`src/rtl/pipe_pkg.sv`:
```
// Shared types for the IF/MEM unified memory port arbiter.
// State and owner encodings plus latency counter width.
package pipe_pkg;

  localparam int LAT_W = 4;

  typedef enum logic [1:0] {
    IDLE,
    ISSUE,
    WAIT,
    DONE
  } arb_state_t;

  typedef enum logic {
    OWN_IF  = 1'b0,
    OWN_MEM = 1'b1
  } owner_t;

endpackage

```
`src/rtl/arb_starve_counter.sv`:
```
// Saturating count of MEM grants taken while a fetch waits.
// Clear has priority over increment.
module arb_starve_counter #(
  parameter int MAX = 3,
  parameter int W   = $clog2(MAX + 1)
) (
  input  logic         clk,
  input  logic         rst,
  input  logic         inc,
  input  logic         clr,
  output logic [W-1:0] cnt
);

  always_ff @(posedge clk or posedge rst) begin
    if (rst) begin
      cnt <= '0;
    end else if (clr) begin
      cnt <= '0;
    end else if (inc && cnt != W'(MAX)) begin
      cnt <= cnt + W'(1);
    end
  end

endmodule

```
`src/rtl/mem_port_arbiter.sv`:
```
// Single-ported unified RAM shared by IF and MEM stages.
// MEM has priority; the starvation counter forces IF through.
module mem_port_arbiter #(
  parameter int ADDR_W     = 32,
  parameter int DATA_W     = 32,
  parameter int MEM_LAT    = 2,
  parameter int STARVE_MAX = 3
) (
  input  logic              clk,
  input  logic              rst,
  input  logic              if_req,
  input  logic [ADDR_W-1:0] if_addr,
  output logic [DATA_W-1:0] if_rdata,
  output logic              if_done,
  input  logic              mem_rd,
  input  logic              mem_wr,
  input  logic [ADDR_W-1:0] mem_addr,
  input  logic [DATA_W-1:0] mem_wdata,
  output logic [DATA_W-1:0] mem_rdata,
  output logic              mem_done,
  output logic              stall_if,
  output logic              stall_pipe,
  output logic              ram_en,
  output logic              ram_we,
  output logic [ADDR_W-1:0] ram_addr,
  output logic [DATA_W-1:0] ram_wdata,
  input  logic [DATA_W-1:0] ram_rdata
);
  import pipe_pkg::*;

  localparam int SW = $clog2(STARVE_MAX + 1);

  arb_state_t       state;
  owner_t           owner;
  logic             wr_q;
  logic [LAT_W-1:0] lat_cnt;
  logic [SW-1:0]    starve_cnt;

  logic mem_req;
  logic idle;
  logic grant_mem;
  logic grant_if;
  logic starve_inc;
  logic starve_clr;

  assign mem_req   = mem_rd | mem_wr;
  assign idle      = (state == IDLE);
  assign grant_mem = idle && mem_req &&
                     (starve_cnt < SW'(STARVE_MAX) || !if_req);
  assign grant_if  = idle && if_req && !grant_mem;

  assign starve_inc = grant_mem && if_req;
  assign starve_clr = grant_if || (idle && !if_req);

  arb_starve_counter #(
    .MAX (STARVE_MAX),
    .W   (SW)
  ) u_starve (
    .clk (clk),
    .rst (rst),
    .inc (starve_inc),
    .clr (starve_clr),
    .cnt (starve_cnt)
  );

  assign stall_pipe = mem_req & ~mem_done;
  assign stall_if   = (if_req & ~if_done) | stall_pipe;

  always_ff @(posedge clk or posedge rst) begin
    if (rst) begin
      state     <= IDLE;
      owner     <= OWN_IF;
      wr_q      <= 1'b0;
      lat_cnt   <= '0;
      ram_en    <= 1'b0;
      ram_we    <= 1'b0;
      ram_addr  <= '0;
      ram_wdata <= '0;
      if_rdata  <= '0;
      mem_rdata <= '0;
      if_done   <= 1'b0;
      mem_done  <= 1'b0;
    end else begin
      unique case (state)
        IDLE: begin
          if (grant_mem || grant_if) begin
            owner    <= grant_mem ? OWN_MEM : OWN_IF;
            wr_q     <= grant_mem & mem_wr;
            ram_we   <= grant_mem & mem_wr;
            ram_addr <= grant_mem ? mem_addr : if_addr;
            if (grant_mem) ram_wdata <= mem_wdata;
            ram_en   <= 1'b1;
            state    <= ISSUE;
          end
        end
        ISSUE: begin
          ram_en  <= 1'b0;
          ram_we  <= 1'b0;
          lat_cnt <= LAT_W'(MEM_LAT - 1);
          state   <= WAIT;
        end
        WAIT: begin
          if (lat_cnt == '0) begin
            if (owner == OWN_MEM) begin
              // stores leave the load data register untouched
              if (!wr_q) mem_rdata <= ram_rdata;
              mem_done <= 1'b1;
            end else begin
              if_rdata <= ram_rdata;
              if_done  <= 1'b1;
            end
            state <= DONE;
          end else begin
            lat_cnt <= lat_cnt - LAT_W'(1);
          end
        end
        DONE: begin
          if_done  <= 1'b0;
          mem_done <= 1'b0;
          state    <= IDLE;
        end
        default: state <= IDLE;
      endcase
    end
  end

  rd_wr_excl: assert property (
    @(posedge clk) disable iff (rst) !(mem_rd && mem_wr)
  );

endmodule

```
`config.mk`:
```
export PLATFORM = asap7
export DESIGN_NAME = mem_port_arbiter
export DESIGN_NICKNAME = d
export VERILOG_FILES = /design/src/rtl/pipe_pkg.sv /design/src/rtl/arb_starve_counter.sv /design/src/rtl/mem_port_arbiter.sv
export SDC_FILE = /design/constraint.sdc
export NUM_CORES = 1
export LEC_CHECK = 0
export BUFFER_PORTS_ARGS = -buffer_cell BUFx3_ASAP7_75t_R
export CORE_MARGIN = 1
export CORE_UTILIZATION = 51
export CORNER = TC
export DETAILED_ROUTE_END_ITERATION = 10
export GPL_ROUTABILITY_DRIVEN = 0
export PLACE_DENSITY_LB_ADDON = 0.08
export SYNTH_ARGS = -nofsm -noshare
export SYNTH_HDL_FRONTEND = slang
export SYNTH_SLANG_ARGS = --single-unit
```
`constraint.sdc`:
```
# times in ps, capacitances in fF
create_clock -name clk -period 470 [get_ports clk]
set_input_delay 70.5 -clock clk [delete_from_list [all_inputs] [get_ports clk]]
set_output_delay 70.5 -clock clk [all_outputs]
set_load 3 [all_outputs]
```
==> results of run 1 <==
==> power groups by stage <==
stage	clock (mW)	sequential [mW]	combinational, mW
detailed placement	0	0.746	1.13
global route	0.338	0.749	1.18
CTS	0.327	0.739	1.14
finish	0.325	0.739	1.13
floorplan	0	0.730	0.816
global placement	0	0.744	1.13
==> registers in the layout (all words and copies together) (netlist names), 2 cells and up <==
signal	cells
if_rdata	32
mem_rdata	32
ram_addr	32
ram_wdata	32
lat_cnt	4
state	2
u_starve.cnt	2
==> final timing paths <==
kind / depth (start not counted) / slack, ps / end / startpoint
max: 4 / 104 / ram_wdata[16] / state[0]
min: 2 / 9 / if_rdata[22] / ram_rdata[22]
max reg2reg: 4 / 104 / ram_wdata[16] / state[0]
min reg2reg: 1 / 61 / mem_done / owner
max in group asynchronous: 3 / 315 / ram_wdata[27] / rst
min in group asynchronous: 2 / 10 / mem_rdata[22] / rst
==> metal layers <==
metal	track usage, %	wire (µm)	vias up
M7	0	0	-
M1	-	-	2724
M2	22.88	723	3818
M5	5.178	164	0
M4	5.429	295	160
M3	18.88	929	512
M6	0	0	0
==> cell usage in the layout, fill, tap and decap left out, types with 2 or more instances in the layout <==
cell type	instances
BUFx6f	3
INVx1	142
OAI21x1	2
AO22x1	3
OR3x1	2
AND4x1	2
OA21x2	98
OR2x2	68
AND3x1	3
BUFx8	2
NAND2x1	70
AO32x1	2
BUFx2	2
BUFx10	18
INVx4	2
DFFASRHQNx1	142
OA211x2	34
INVx3	6
TIEHIx1	142
AO21x1	8
INVx5	2
BUFx3	271
OR4x1	33
==> cell families (layout without fill, tap and decap cells) <==
group | count (synthesis) | in the layout | share of synthesized area, %
buf+inv | 181 | 449 | 9.810
fa+ha+maj | 1 | 1 | 0.1367
flops | 142 | 142 | 56.07
other cells | 1 | 142 | 0.04556
xor+xnor | 1 | 1 | 0.1670
simple gates | 182 | 182 | 17.30
compound gates | 149 | 149 | 16.48
==> area by class of cell <==
class,count,area [µm²]
clock buffer,22,4.068
clock inverter,9,0.7290
fill,1023,53.32
inverter,143,6.299
multi-input combinational,333,32.72
sequential,142,53.83
tap,100,2.916
tie,142,6.211
timing repair buffer,275,24.35
==> stage by stage <==
step / power (mW) / utilization (%)
4_1_cts: 2.203 / 71.09
3_3_place_gp: 1.870 / 68.49
2_1_floorplan: 1.547 / -
3_5_place_dp: 1.879 / 68.49
6_report: 2.192 / 71.09
5_1_grt: 2.266 / 71.09
==> worst reg2reg max path, stage by stage, from the launching register on <==
cell and delay, ps:
DFFASRHQNx1 102, OA211x2 75, OA21x2 68, BUFx3 72
OA21x2 42
==> results.md, run 1 <==
* Result of the run: finished clean
* Netlist area before placement at 96.01 µm²
* Ratio of cells with drive above 1 in the final layout at between 40% and 50%
* Pre-CTS setup slack at 116.1 ps
* Family with the most delay on the worst path: compound AO/OA/AOI/OAI gates
* F_max at 2729 MHz
* Type of destination of the critical path: register
* Final worst hold slack at 8.660 ps
* Final Hold Violating Endpoints at 0
* Final count of pins violating max slew at 0
* Cell count after synthesis at 657
* Primary flip-flop cell chosen by synthesis mapping: DFFASRHQNx1
* Routed wire length at 2112 µm
* Final standard cell area without fillers at 131.1 µm²
* Critical Path AT at 441 ps
* Kind of launch point of the worst setup path: register
* Number of placed instances with taps included at 1135
* Number of design-rule violations left by the first detailed-router iteration at 106
* Sw Ratio at 36.04%
* Post-synthesis average cell area at ~0.15 µm²
* Static Leak at 95.90 nW
* Final period util at 77.97%
* Rows at 50
* Post-synthesis sequential area ratio at 56.07%
* Peak ir drop on the vdd network at approximately 0.0046 V
* First-pass GRT wire length at 3322 µm
* ANT cells at 0
* Post-synthesis register bit count at ~140
* Largest net degree at the start of global routing at slightly above 80
* Number of remaining DRC errors at 0
* Cell variety after synth at 26
* Critical Setup Path Class: register to register
* DRT Pass-1 Iters at 3
* Synth top area share at 56.07%
* Post-CTS setup buffer count at 0
* Syn. warnings at 1
* Post-CTS sizing at 0
* Top cells by area, synth: DFFASRHQNx1, OA21x2, INVx1
* Required time at the endpoint of the critical path at 545 ps
* Deepest clock path buffer count at 2
* Half-perimeter wire length of the detailed placement result at 1551 µm
* Worst slew pin tran at 226.2 ps
* Cell breakdown of the critical path: OA211x2 -> OA21x2 -> BUFx3 -> OA21x2
* Max_cap viols at 0
* Number of standard cells in the final layout excluding fillers at 1166
* Worst clock skew at about 6.9 ps
* Final critical-path required period at ~370 ps
* Worst-skew pair later-pin latency at 85 ps
* Smallest setup slack after layout at 103.5 ps
* Grt total ovfl at 0
* Power share of the sequential group at 33.7%
* TritonCTS clock tree: built
* Pwr per Cell Area at 16720 nW/µm²
* Async set or reset register ratio after synthesis at between 90% and 100%
* CTS clk-pin slew, worst paths at 16 ps
* Number of buffers inserted by hold repair at cts at 0
* Share of power burned in combinational logic at around half
* Total GRT Usage at 10.48%
* Chip width at 15.72 µm
* Setup TNS at 0 ps
* Most common cell in the netlist: INVx1
* Wire length per cell after detailed routing at between 1.5 and 2 µm
* Clk pwr share at 14.8%
* Slew headroom at 29.33%
* I/O pin cnt at 267
* Die area at between 200 and 250 µm²
* Initial Util at 52.06%
* Vias per cell at 6.187
* Cell-internal power at 1.402 mW
* Final setup vio count at 0
* Clock root cell: BUFx4
* Number of global-route vias before repair at 6910
* Most numerous cell on the critical path: OA21x2
* Die extent in y at between 15 and 20 µm
* Library cell occupying the most area in the post-synthesis netlist: DFFASRHQNx1
* Total buffers and inverters traversed by the critical path at 1
* Number of buffers inserted by port buffering at 266
* Unrepaired setup endpoints after global routing: false
* Cell types with the highest counts after synthesis: INVx1, DFFASRHQNx1, OA21x2
* Crit-path max FO at 40
* Switching power of the nets at 0.7900 mW
* Total core area at between 150 and 200 µm²
* Final nets at 1187
* Vias after detailed routing at roughly 7000
* CP max stage cell: DFFASRHQNx1
* Number of antenna-violating nets in the routed design at 0
* Path category of the worst min-delay check: input port to register
* Max incr delay on CP at 102 ps
* Max H-tree Level at 4
* Area growth from synthesis to layout at 36.57%
* Post-detailed-placement cell area at 126.3 µm²
* Total CTS buffers at 17
* Clock Sink Count at 142
Note: power is estimated with default switching activity, not from simulation.
==> inputs of run 2 (changes only) <==
ABC_AREA = 1   (was default)
CORE_UTILIZATION = 54   (was 51)
clock period = 370 ps   (was 470 ps; I/O delays follow)
==> run 2 against run 1 <==
Against the previous run:
- hold slack worse by 2.9 ps
- sequential cell count stayed put
- first-iteration DRC count increased by 22%
- register-to-register slack worse by 71 ps
- combinational power increased by 66%
- worst setup slack worse by 71 ps
- sequential power increased by 21%
- clock skew down 0.64 ps
- critical path type unchanged
==> results.md, run 2 <==
* Async set or reset register ratio after synthesis at between 90% and 100%
* Register Area at between 50 and 60 µm²
* Rows at 54
* Worst Hold Path Cells at 3
* Die area at 279.1 µm²
* Max H-tree Level at 4
* Reg2Reg Launch Point: state[0]
* Final count of pins violating max slew at 0
* M2 Routed Length at 857 µm
* Most common cell in the netlist: INVx1
* First-pass GRT wire length at 4095 µm
* Grt total ovfl at 0
* Deepest clock path buffer count at 2
* Number of antenna-violating nets in the routed design at 0
* Worst clock skew at 6.311 ps
* Final critical-path required period at 337.1 ps
* Total core area at between 200 and 250 µm²
* F_max at between 2000 and 3000 MHz
* Vias after detailed routing at 8751
* Post-synthesis register bit count at 142
* Multi-input combinational cell area at 50.07 µm²
* Filler cells at about 1100
* Top cells by area, synth: DFFASRHQNx1, NAND3x1, OAI21x1
* Number of design-rule violations left by the first detailed-router iteration at 129
* Min-delay src: mem_wdata[0]
* Terminating pin of the worst hold path: ram_wdata[0]
* Peak ir drop on the vdd network at 0.006419 V
* Worst slew pin tran at 175.4 ps
* Post-CTS sizing at 0
* Cell count after synthesis at 775
* Unrepaired setup endpoints after global routing: false
* Ratio of cells with drive above 1 in the final layout at 41.16%
* TritonCTS clock tree: built
* Result of the run: finished clean
* Critical Setup Path Class: register to register
* Clock Sink Count at 142
* Library cell occupying the most area in the post-synthesis netlist: DFFASRHQNx1
* Endpoint of the lowest-slack register-to-register path: ram_addr[19]
* Half-perimeter wire length of the detailed placement result at about 1800 µm
* Netlist area before placement at around 120 µm²
* Final nets at 1427
* Type of destination of the critical path: register
* Required time at the endpoint of the critical path at 434 ps
* Largest net degree at the start of global routing at between 60 and 70
* ANT cells at 0
* Cell variety after synth at 28
* Setup TNS at 0 ps
* Synth top area share at 46.10%
* Number of remaining DRC errors at 0
* Max_cap viols at 0
* Syn. warnings at 1
* Routed wire length at 2537 µm
* Most frequent cells in the layout: BUFx3, INVx1, DFFASRHQNx1, TIEHIx1, BUFx2
* Slew headroom at 45.19%
* Total GRT Usage at 11.21%
* Path category of the worst min-delay check: input port to register
* Vias per cell at 6.184
* Number of placed instances with taps included at 1255
* Total M3 wirelength after detailed routing at around 1300 µm
* Wire length per cell after detailed routing at roughly 1.8 µm
* Cell types with the highest counts after synthesis: INVx1, DFFASRHQNx1, OAI21x1
* M4 wire length at 283 µm
* Final period util at 91.10%
* Number of buffers inserted by hold repair at cts at 97
* Number of standard cells in the final layout excluding fillers at 1415
* Primary flip-flop cell chosen by synthesis mapping: DFFASRHQNx1
* Chip width at 16.71 µm
* Pwr per Cell Area at roughly 20000 nW/µm²
* Post-synthesis average cell area at 0.1507 µm²
* Crit-path max FO at 66
* Worst Reg-to-Reg Cells at 6
* Most common cell after layout, fill and taps aside: BUFx3
* Worst-case register-to-register setup slack at 33 ps
* CTS clk-pin slew, worst paths at 16 ps
* Number of global-route vias before repair at around 8400
* Number of buffers inserted by port buffering at approximately 270
* I/O pin cnt at about 270
* Initial Util at 54.73%
* Critical Path AT at 401 ps
* Post-CTS setup buffer count at 0
* Post-layout utilization of the core at 74.81%
* Final setup vio count at 0
* Worst-skew pair later-pin latency at 84 ps
* Kind of launch point of the worst setup path: register
* Area growth from synthesis to layout at 36.70%
* Static Leak at 111.0 nW
* Clock root cell: BUFx4
* Design Power at 3.190 mW
* Final Hold Violating Endpoints at 0
* DRT Pass-1 Iters at 4
* Die extent in y at 16.71 µm
* Total CTS buffers at 17
* Post-synthesis sequential area ratio at 46.10%
## run 2: changes by cell type in the layout (fill, tap and decap cells not counted), sizes merged, moves of 6 or more
cell	before	now
AND2	0	33
NOR2	1	10
BUF	297	431
AND3	3	32
AOI21	0	67
OA211	34	1
INV	152	158
NAND3	1	67
NAND2	70	107
OR4	33	0
OR2	68	1
AO21	8	37
OA21	98	4
OAI21	2	72
## run 2: power breakdown
part	switching [mW]	internal [mW]	total, mW
combinational	1.10	0.777	1.88
sequential	0.0971	0.799	0.896
clock	0.191	0.221	0.412
## run 2: area by class of cell
cell class              count  area share [%]
clock buffers              21           2.357
inverters                 148           4.138
multi-input cells         433           31.37
clock inverters            11          0.7764
well taps                 108           1.973
flip-flops and latches    142           33.72
tie cells                 142           3.891
repair buffers            410           21.78
## run 2: routing by layer
metal | up-vias | global-route usage [%] | part of all wire, %
M7 | - | 0 | 0
M6 | 0 | 0 | 0
M5 | 0 | 4.542 | 5.7
M4 | 175 | 4.900 | 11
M3 | 596 | 21.94 | 49
M2 | 4668 | 24.03 | 34
M1 | 3312 | - | -
## run 2: through the flow
step	hold WS, ps	setup WS [ps]	area [µm²]
after floorplan	54.99	106.1	123.0
after global placement	57.20	60.72	145.3
after detailed placement	57.56	55.35	145.3
after CTS	0.3051	50.37	157.4
after global routing	0.5359	30.40	159.6
final	5.735	32.92	159.6
## run 2: critical path, cell delays in order, from the launching register on
cell         delay [ps]
DFFASRHQNx1          89
NAND2x2              26
AO21x2               36
BUFx6f               34
AND2x2               52
AOI21x1              13
BUFx2                20
## run 2: kinds of logic (layout without fill, tap and decap cells)
group	count (synthesis)	in the layout	synth area share (%)
flops	142	142	46.10
buf+inv	199	590	11.00
other cells	1	142	0.03746
compound gates	181	181	17.11
simple gates	251	251	25.62
xor+xnor	1	1	0.1373
## run 2: worst max path at each step
stage,to,cells after the start,start
after detailed placement,mem_rdata[8],6,state[0]
after CTS,ram_addr[21],7,state[0]
after floorplan,if_rdata[0],7,state[0]
after global routing,ram_addr[19],6,state[0]
after global placement,mem_rdata[14],6,state[0]
final,ram_addr[19],6,state[0]
==> inputs of run 3 (changes only) <==
--- a/config.mk
+++ b/config.mk
@@ -8,4 +8,5 @@
 export ABC_AREA = 1
 export BUFFER_PORTS_ARGS = -buffer_cell BUFx3_ASAP7_75t_R
+export CAP_MARGIN = 5
 export CORE_MARGIN = 1
 export CORE_UTILIZATION = 54
==> constraint.sdc (replaced) <==
# times in ps, capacitances in fF
create_clock -name clk -period 370 [get_ports clk]
set_input_delay 18.5 -clock clk [delete_from_list [all_inputs] [get_ports clk]]
set_output_delay 18.5 -clock clk [all_outputs]
set_load 3 [all_outputs]
==> run 3 against run 2 <==
Against the previous run:
- via count rose by 22%
- register-to-register slack worse by 10 ps
- die area did not move
- utilization rose by 10 points
- total power rose by 6.4%
- global-route usage rose by 0.97 points
- cell count is 21% higher
- clock power up 9.5%
- sequential share of layout area down 4.1 points
- sequential power increased by 0.4%
- critical path type unchanged
- largest cell class is now non-clock buffers
==> results.md, run 3 (same netlist as run 2, synthesis figures left out) <==
* Final standard cell area without fillers at about 180 µm²
* Half-perimeter wire length of the detailed placement result at 1790 µm
* Reg2Reg Launch Point: state[0]
* Final setup vio count at 0
* Grt total ovfl at 0
* Kind of launch point of the worst setup path: register
* Worst clock skew at approximately 5.4 ps
* Final period util at a little over nine tenths
* Number of remaining DRC errors at 0
* Area growth from synthesis to layout at 55.80%
* Number of standard cells in the final layout excluding fillers at 1711
* Worst setup path end: ram_addr[13]
* Result of the run: finished clean
* Routed wire length at between 3000 and 4000 µm
* Most frequent cells in the layout: BUFx2, BUFx3, INVx1, DFFASRHQNx1, TIEHIx1
* Cell breakdown of the critical path: NAND2x2 -> NOR2x2 -> NAND2x2 -> BUFx6f -> AOI21x1 -> BUFx2 -> AOI21x1 -> BUFx2
* Die area at 279.1 µm²
* Post-CTS sizing at 0
* Max H-tree Level at 4
* CP max stage cell: DFFASRHQNx1
* Endpoint of the lowest-slack register-to-register path: ram_addr[13]
* Worst Reg-to-Reg Cells at 8
* Origin of the worst setup path: state[0]
* Filler cells at 815
* Register Area at 53.83 µm²
* Final Hold Violating Endpoints at 0
* Family with the most delay on the worst path: buffers and inverters
* CTS clk-pin slew, worst paths at approximately 16 ps
* Final nets at about 1700
* Type of destination of the critical path: register
* Vias per cell at 6.259
* Initial Util at 54.73%
* Pwr per Cell Area at approximately 19000 nW/µm²
* Total buffers and inverters traversed by the critical path at 3
* Path category of the worst min-delay check: input port to asynchronous set/reset pin
* Rows at 54
* Final critical-path required period at 347.3 ps
* First-pass GRT wire length at 4453 µm
* Number of design-rule violations left by the first detailed-router iteration at 172
* Number of antenna-violating nets in the routed design at 0
* ANT cells at 0
* Max_cap viols at 0
* Most common cell after layout, fill and taps aside: BUFx2
* Setup TNS at 0 ps
* Deepest clock path buffer count at 2
* Ratio of cells with drive above 1 in the final layout at 52.03%
* Multi-input combinational cell area at 50.07 µm²
* Static Leak at about 140 nW
* Die extent in y at 16.71 µm
* Slew headroom at 35.58%
* Total GRT Usage at 12.18%
* Clock root cell: BUFx4
* Crit path depth at 8
* Worst-case register-to-register setup slack at 23 ps
* F_max at 2879 MHz
* Final count of pins violating max slew at 0
* Unrepaired setup endpoints after global routing: false
* Total CTS buffers at 17
* Vias after detailed routing at 10710
* Critical Setup Path Class: register to register
* Post-layout utilization of the core at 85.27%
* DRT Pass-1 Iters at 4
* Total core area at 213.4 µm²
* Worst slew pin tran at a little over 200 ps
* Peak ir drop on the vdd network at 0.006344 V
* Largest net degree at the start of global routing at 66
* Crit-path max FO at 65
* TritonCTS clock tree: built
* Number of placed instances with taps included at roughly 1300
* Critical Path AT at slightly above 400 ps
* Clock Sink Count at 142
* Number of buffers inserted by port buffering at between 200 and 300
* Wire length per cell after detailed routing at 1.939 µm
* I/O pin cnt at 267
* Max incr delay on CP at 89 ps
* Chip width at 16.71 µm
* Required time at the endpoint of the critical path at 435 ps
* Post-detailed-placement cell area at around 150 µm²
* Number of global-route vias before repair at 9229
* Worst-skew pair later-pin latency at ~84 ps
## run 3: cell count changes in the layout (fill, tap and decap cells not counted), sizes merged
cell     change
BUF        +294
CKINVDC      +2
## run 3: layout make-up
cell class              count  area share (%)
clock buffers              19           2.076
well taps                 108           1.731
flip-flops and latches    142           29.59
clock inverters            13           1.138
tie cells                 142           3.414
inverters                 148           3.630
repair buffers            706           30.90
multi-input cells         433           27.52
## run 3: where the power goes
group | internal [mW] | total (mW) | leakage (nW) | switching [mW]
Combinational | 0.864 | 2.04 | 103 | 1.18
Clock | 0.235 | 0.451 | 7.50 | 0.216
Sequential | 0.798 | 0.900 | 25.1 | 0.102
Total | 1.90 | 3.39 | 136 | 1.50
## run 3: per-stage QoR
step | power (mW) | hold WS, ps | worst slack [ps]
after global placement | 2.682 | 43.16 | 59.33
after floorplan | 2.274 | 26.59 | 106.1
after detailed placement | 2.693 | 43.49 | 57.03
after CTS | 3.300 | -38.38 | 43.61
final | 3.394 | 4.724 | 22.70
after global routing | 3.497 | 1.812 | 20.38
## run 3: worst min-delay path by stage
| stage | slack [ps] | end | start | depth (start not counted) |
|---|---|---|---|---|
| after floorplan | 27 | if_rdata[18] | ram_rdata[18] | 2 |
| after global placement | 43 | ram_addr[27] | if_addr[27] | 3 |
| after detailed placement | 43 | ram_addr[14] | if_addr[14] | 3 |
| after CTS | -38 | ram_wdata[16] | mem_wdata[16] | 3 |
| after global routing | 2 | ram_addr[31] | if_addr[31] | 6 |
| final | 5 | if_rdata[5] | rst | 5 |
## run 3: metal layers
metal / wire [µm] / vias up / global-route usage (%)
M1: - / 3904 / -
M2: 989 / 5714 / 25.64
M3: 1771 / 895 / 24.82
M4: 390 / 197 / 4.537
M5: 167 / 0 / 4.903
M6: 0 / 0 / 0
M7: 0 / - / 0
## run 3: worst reg2reg max path: cells and delay by family, from the launching register on
| kind | cells | stage delay [ps] |
|---|---|---|
| buffers and inverters | 3 | 89 |
| DFF | 1 | 89 |
| AOI/OAI and AO/OA | 2 | 77 |
| and+or+nand+nor | 3 | 74 |
## run 3: timing repair
item,4_1_cts,5_1_grt
endpoints found under the hold margin,194,106
hold buffers,259,165
setup buffers,0,0
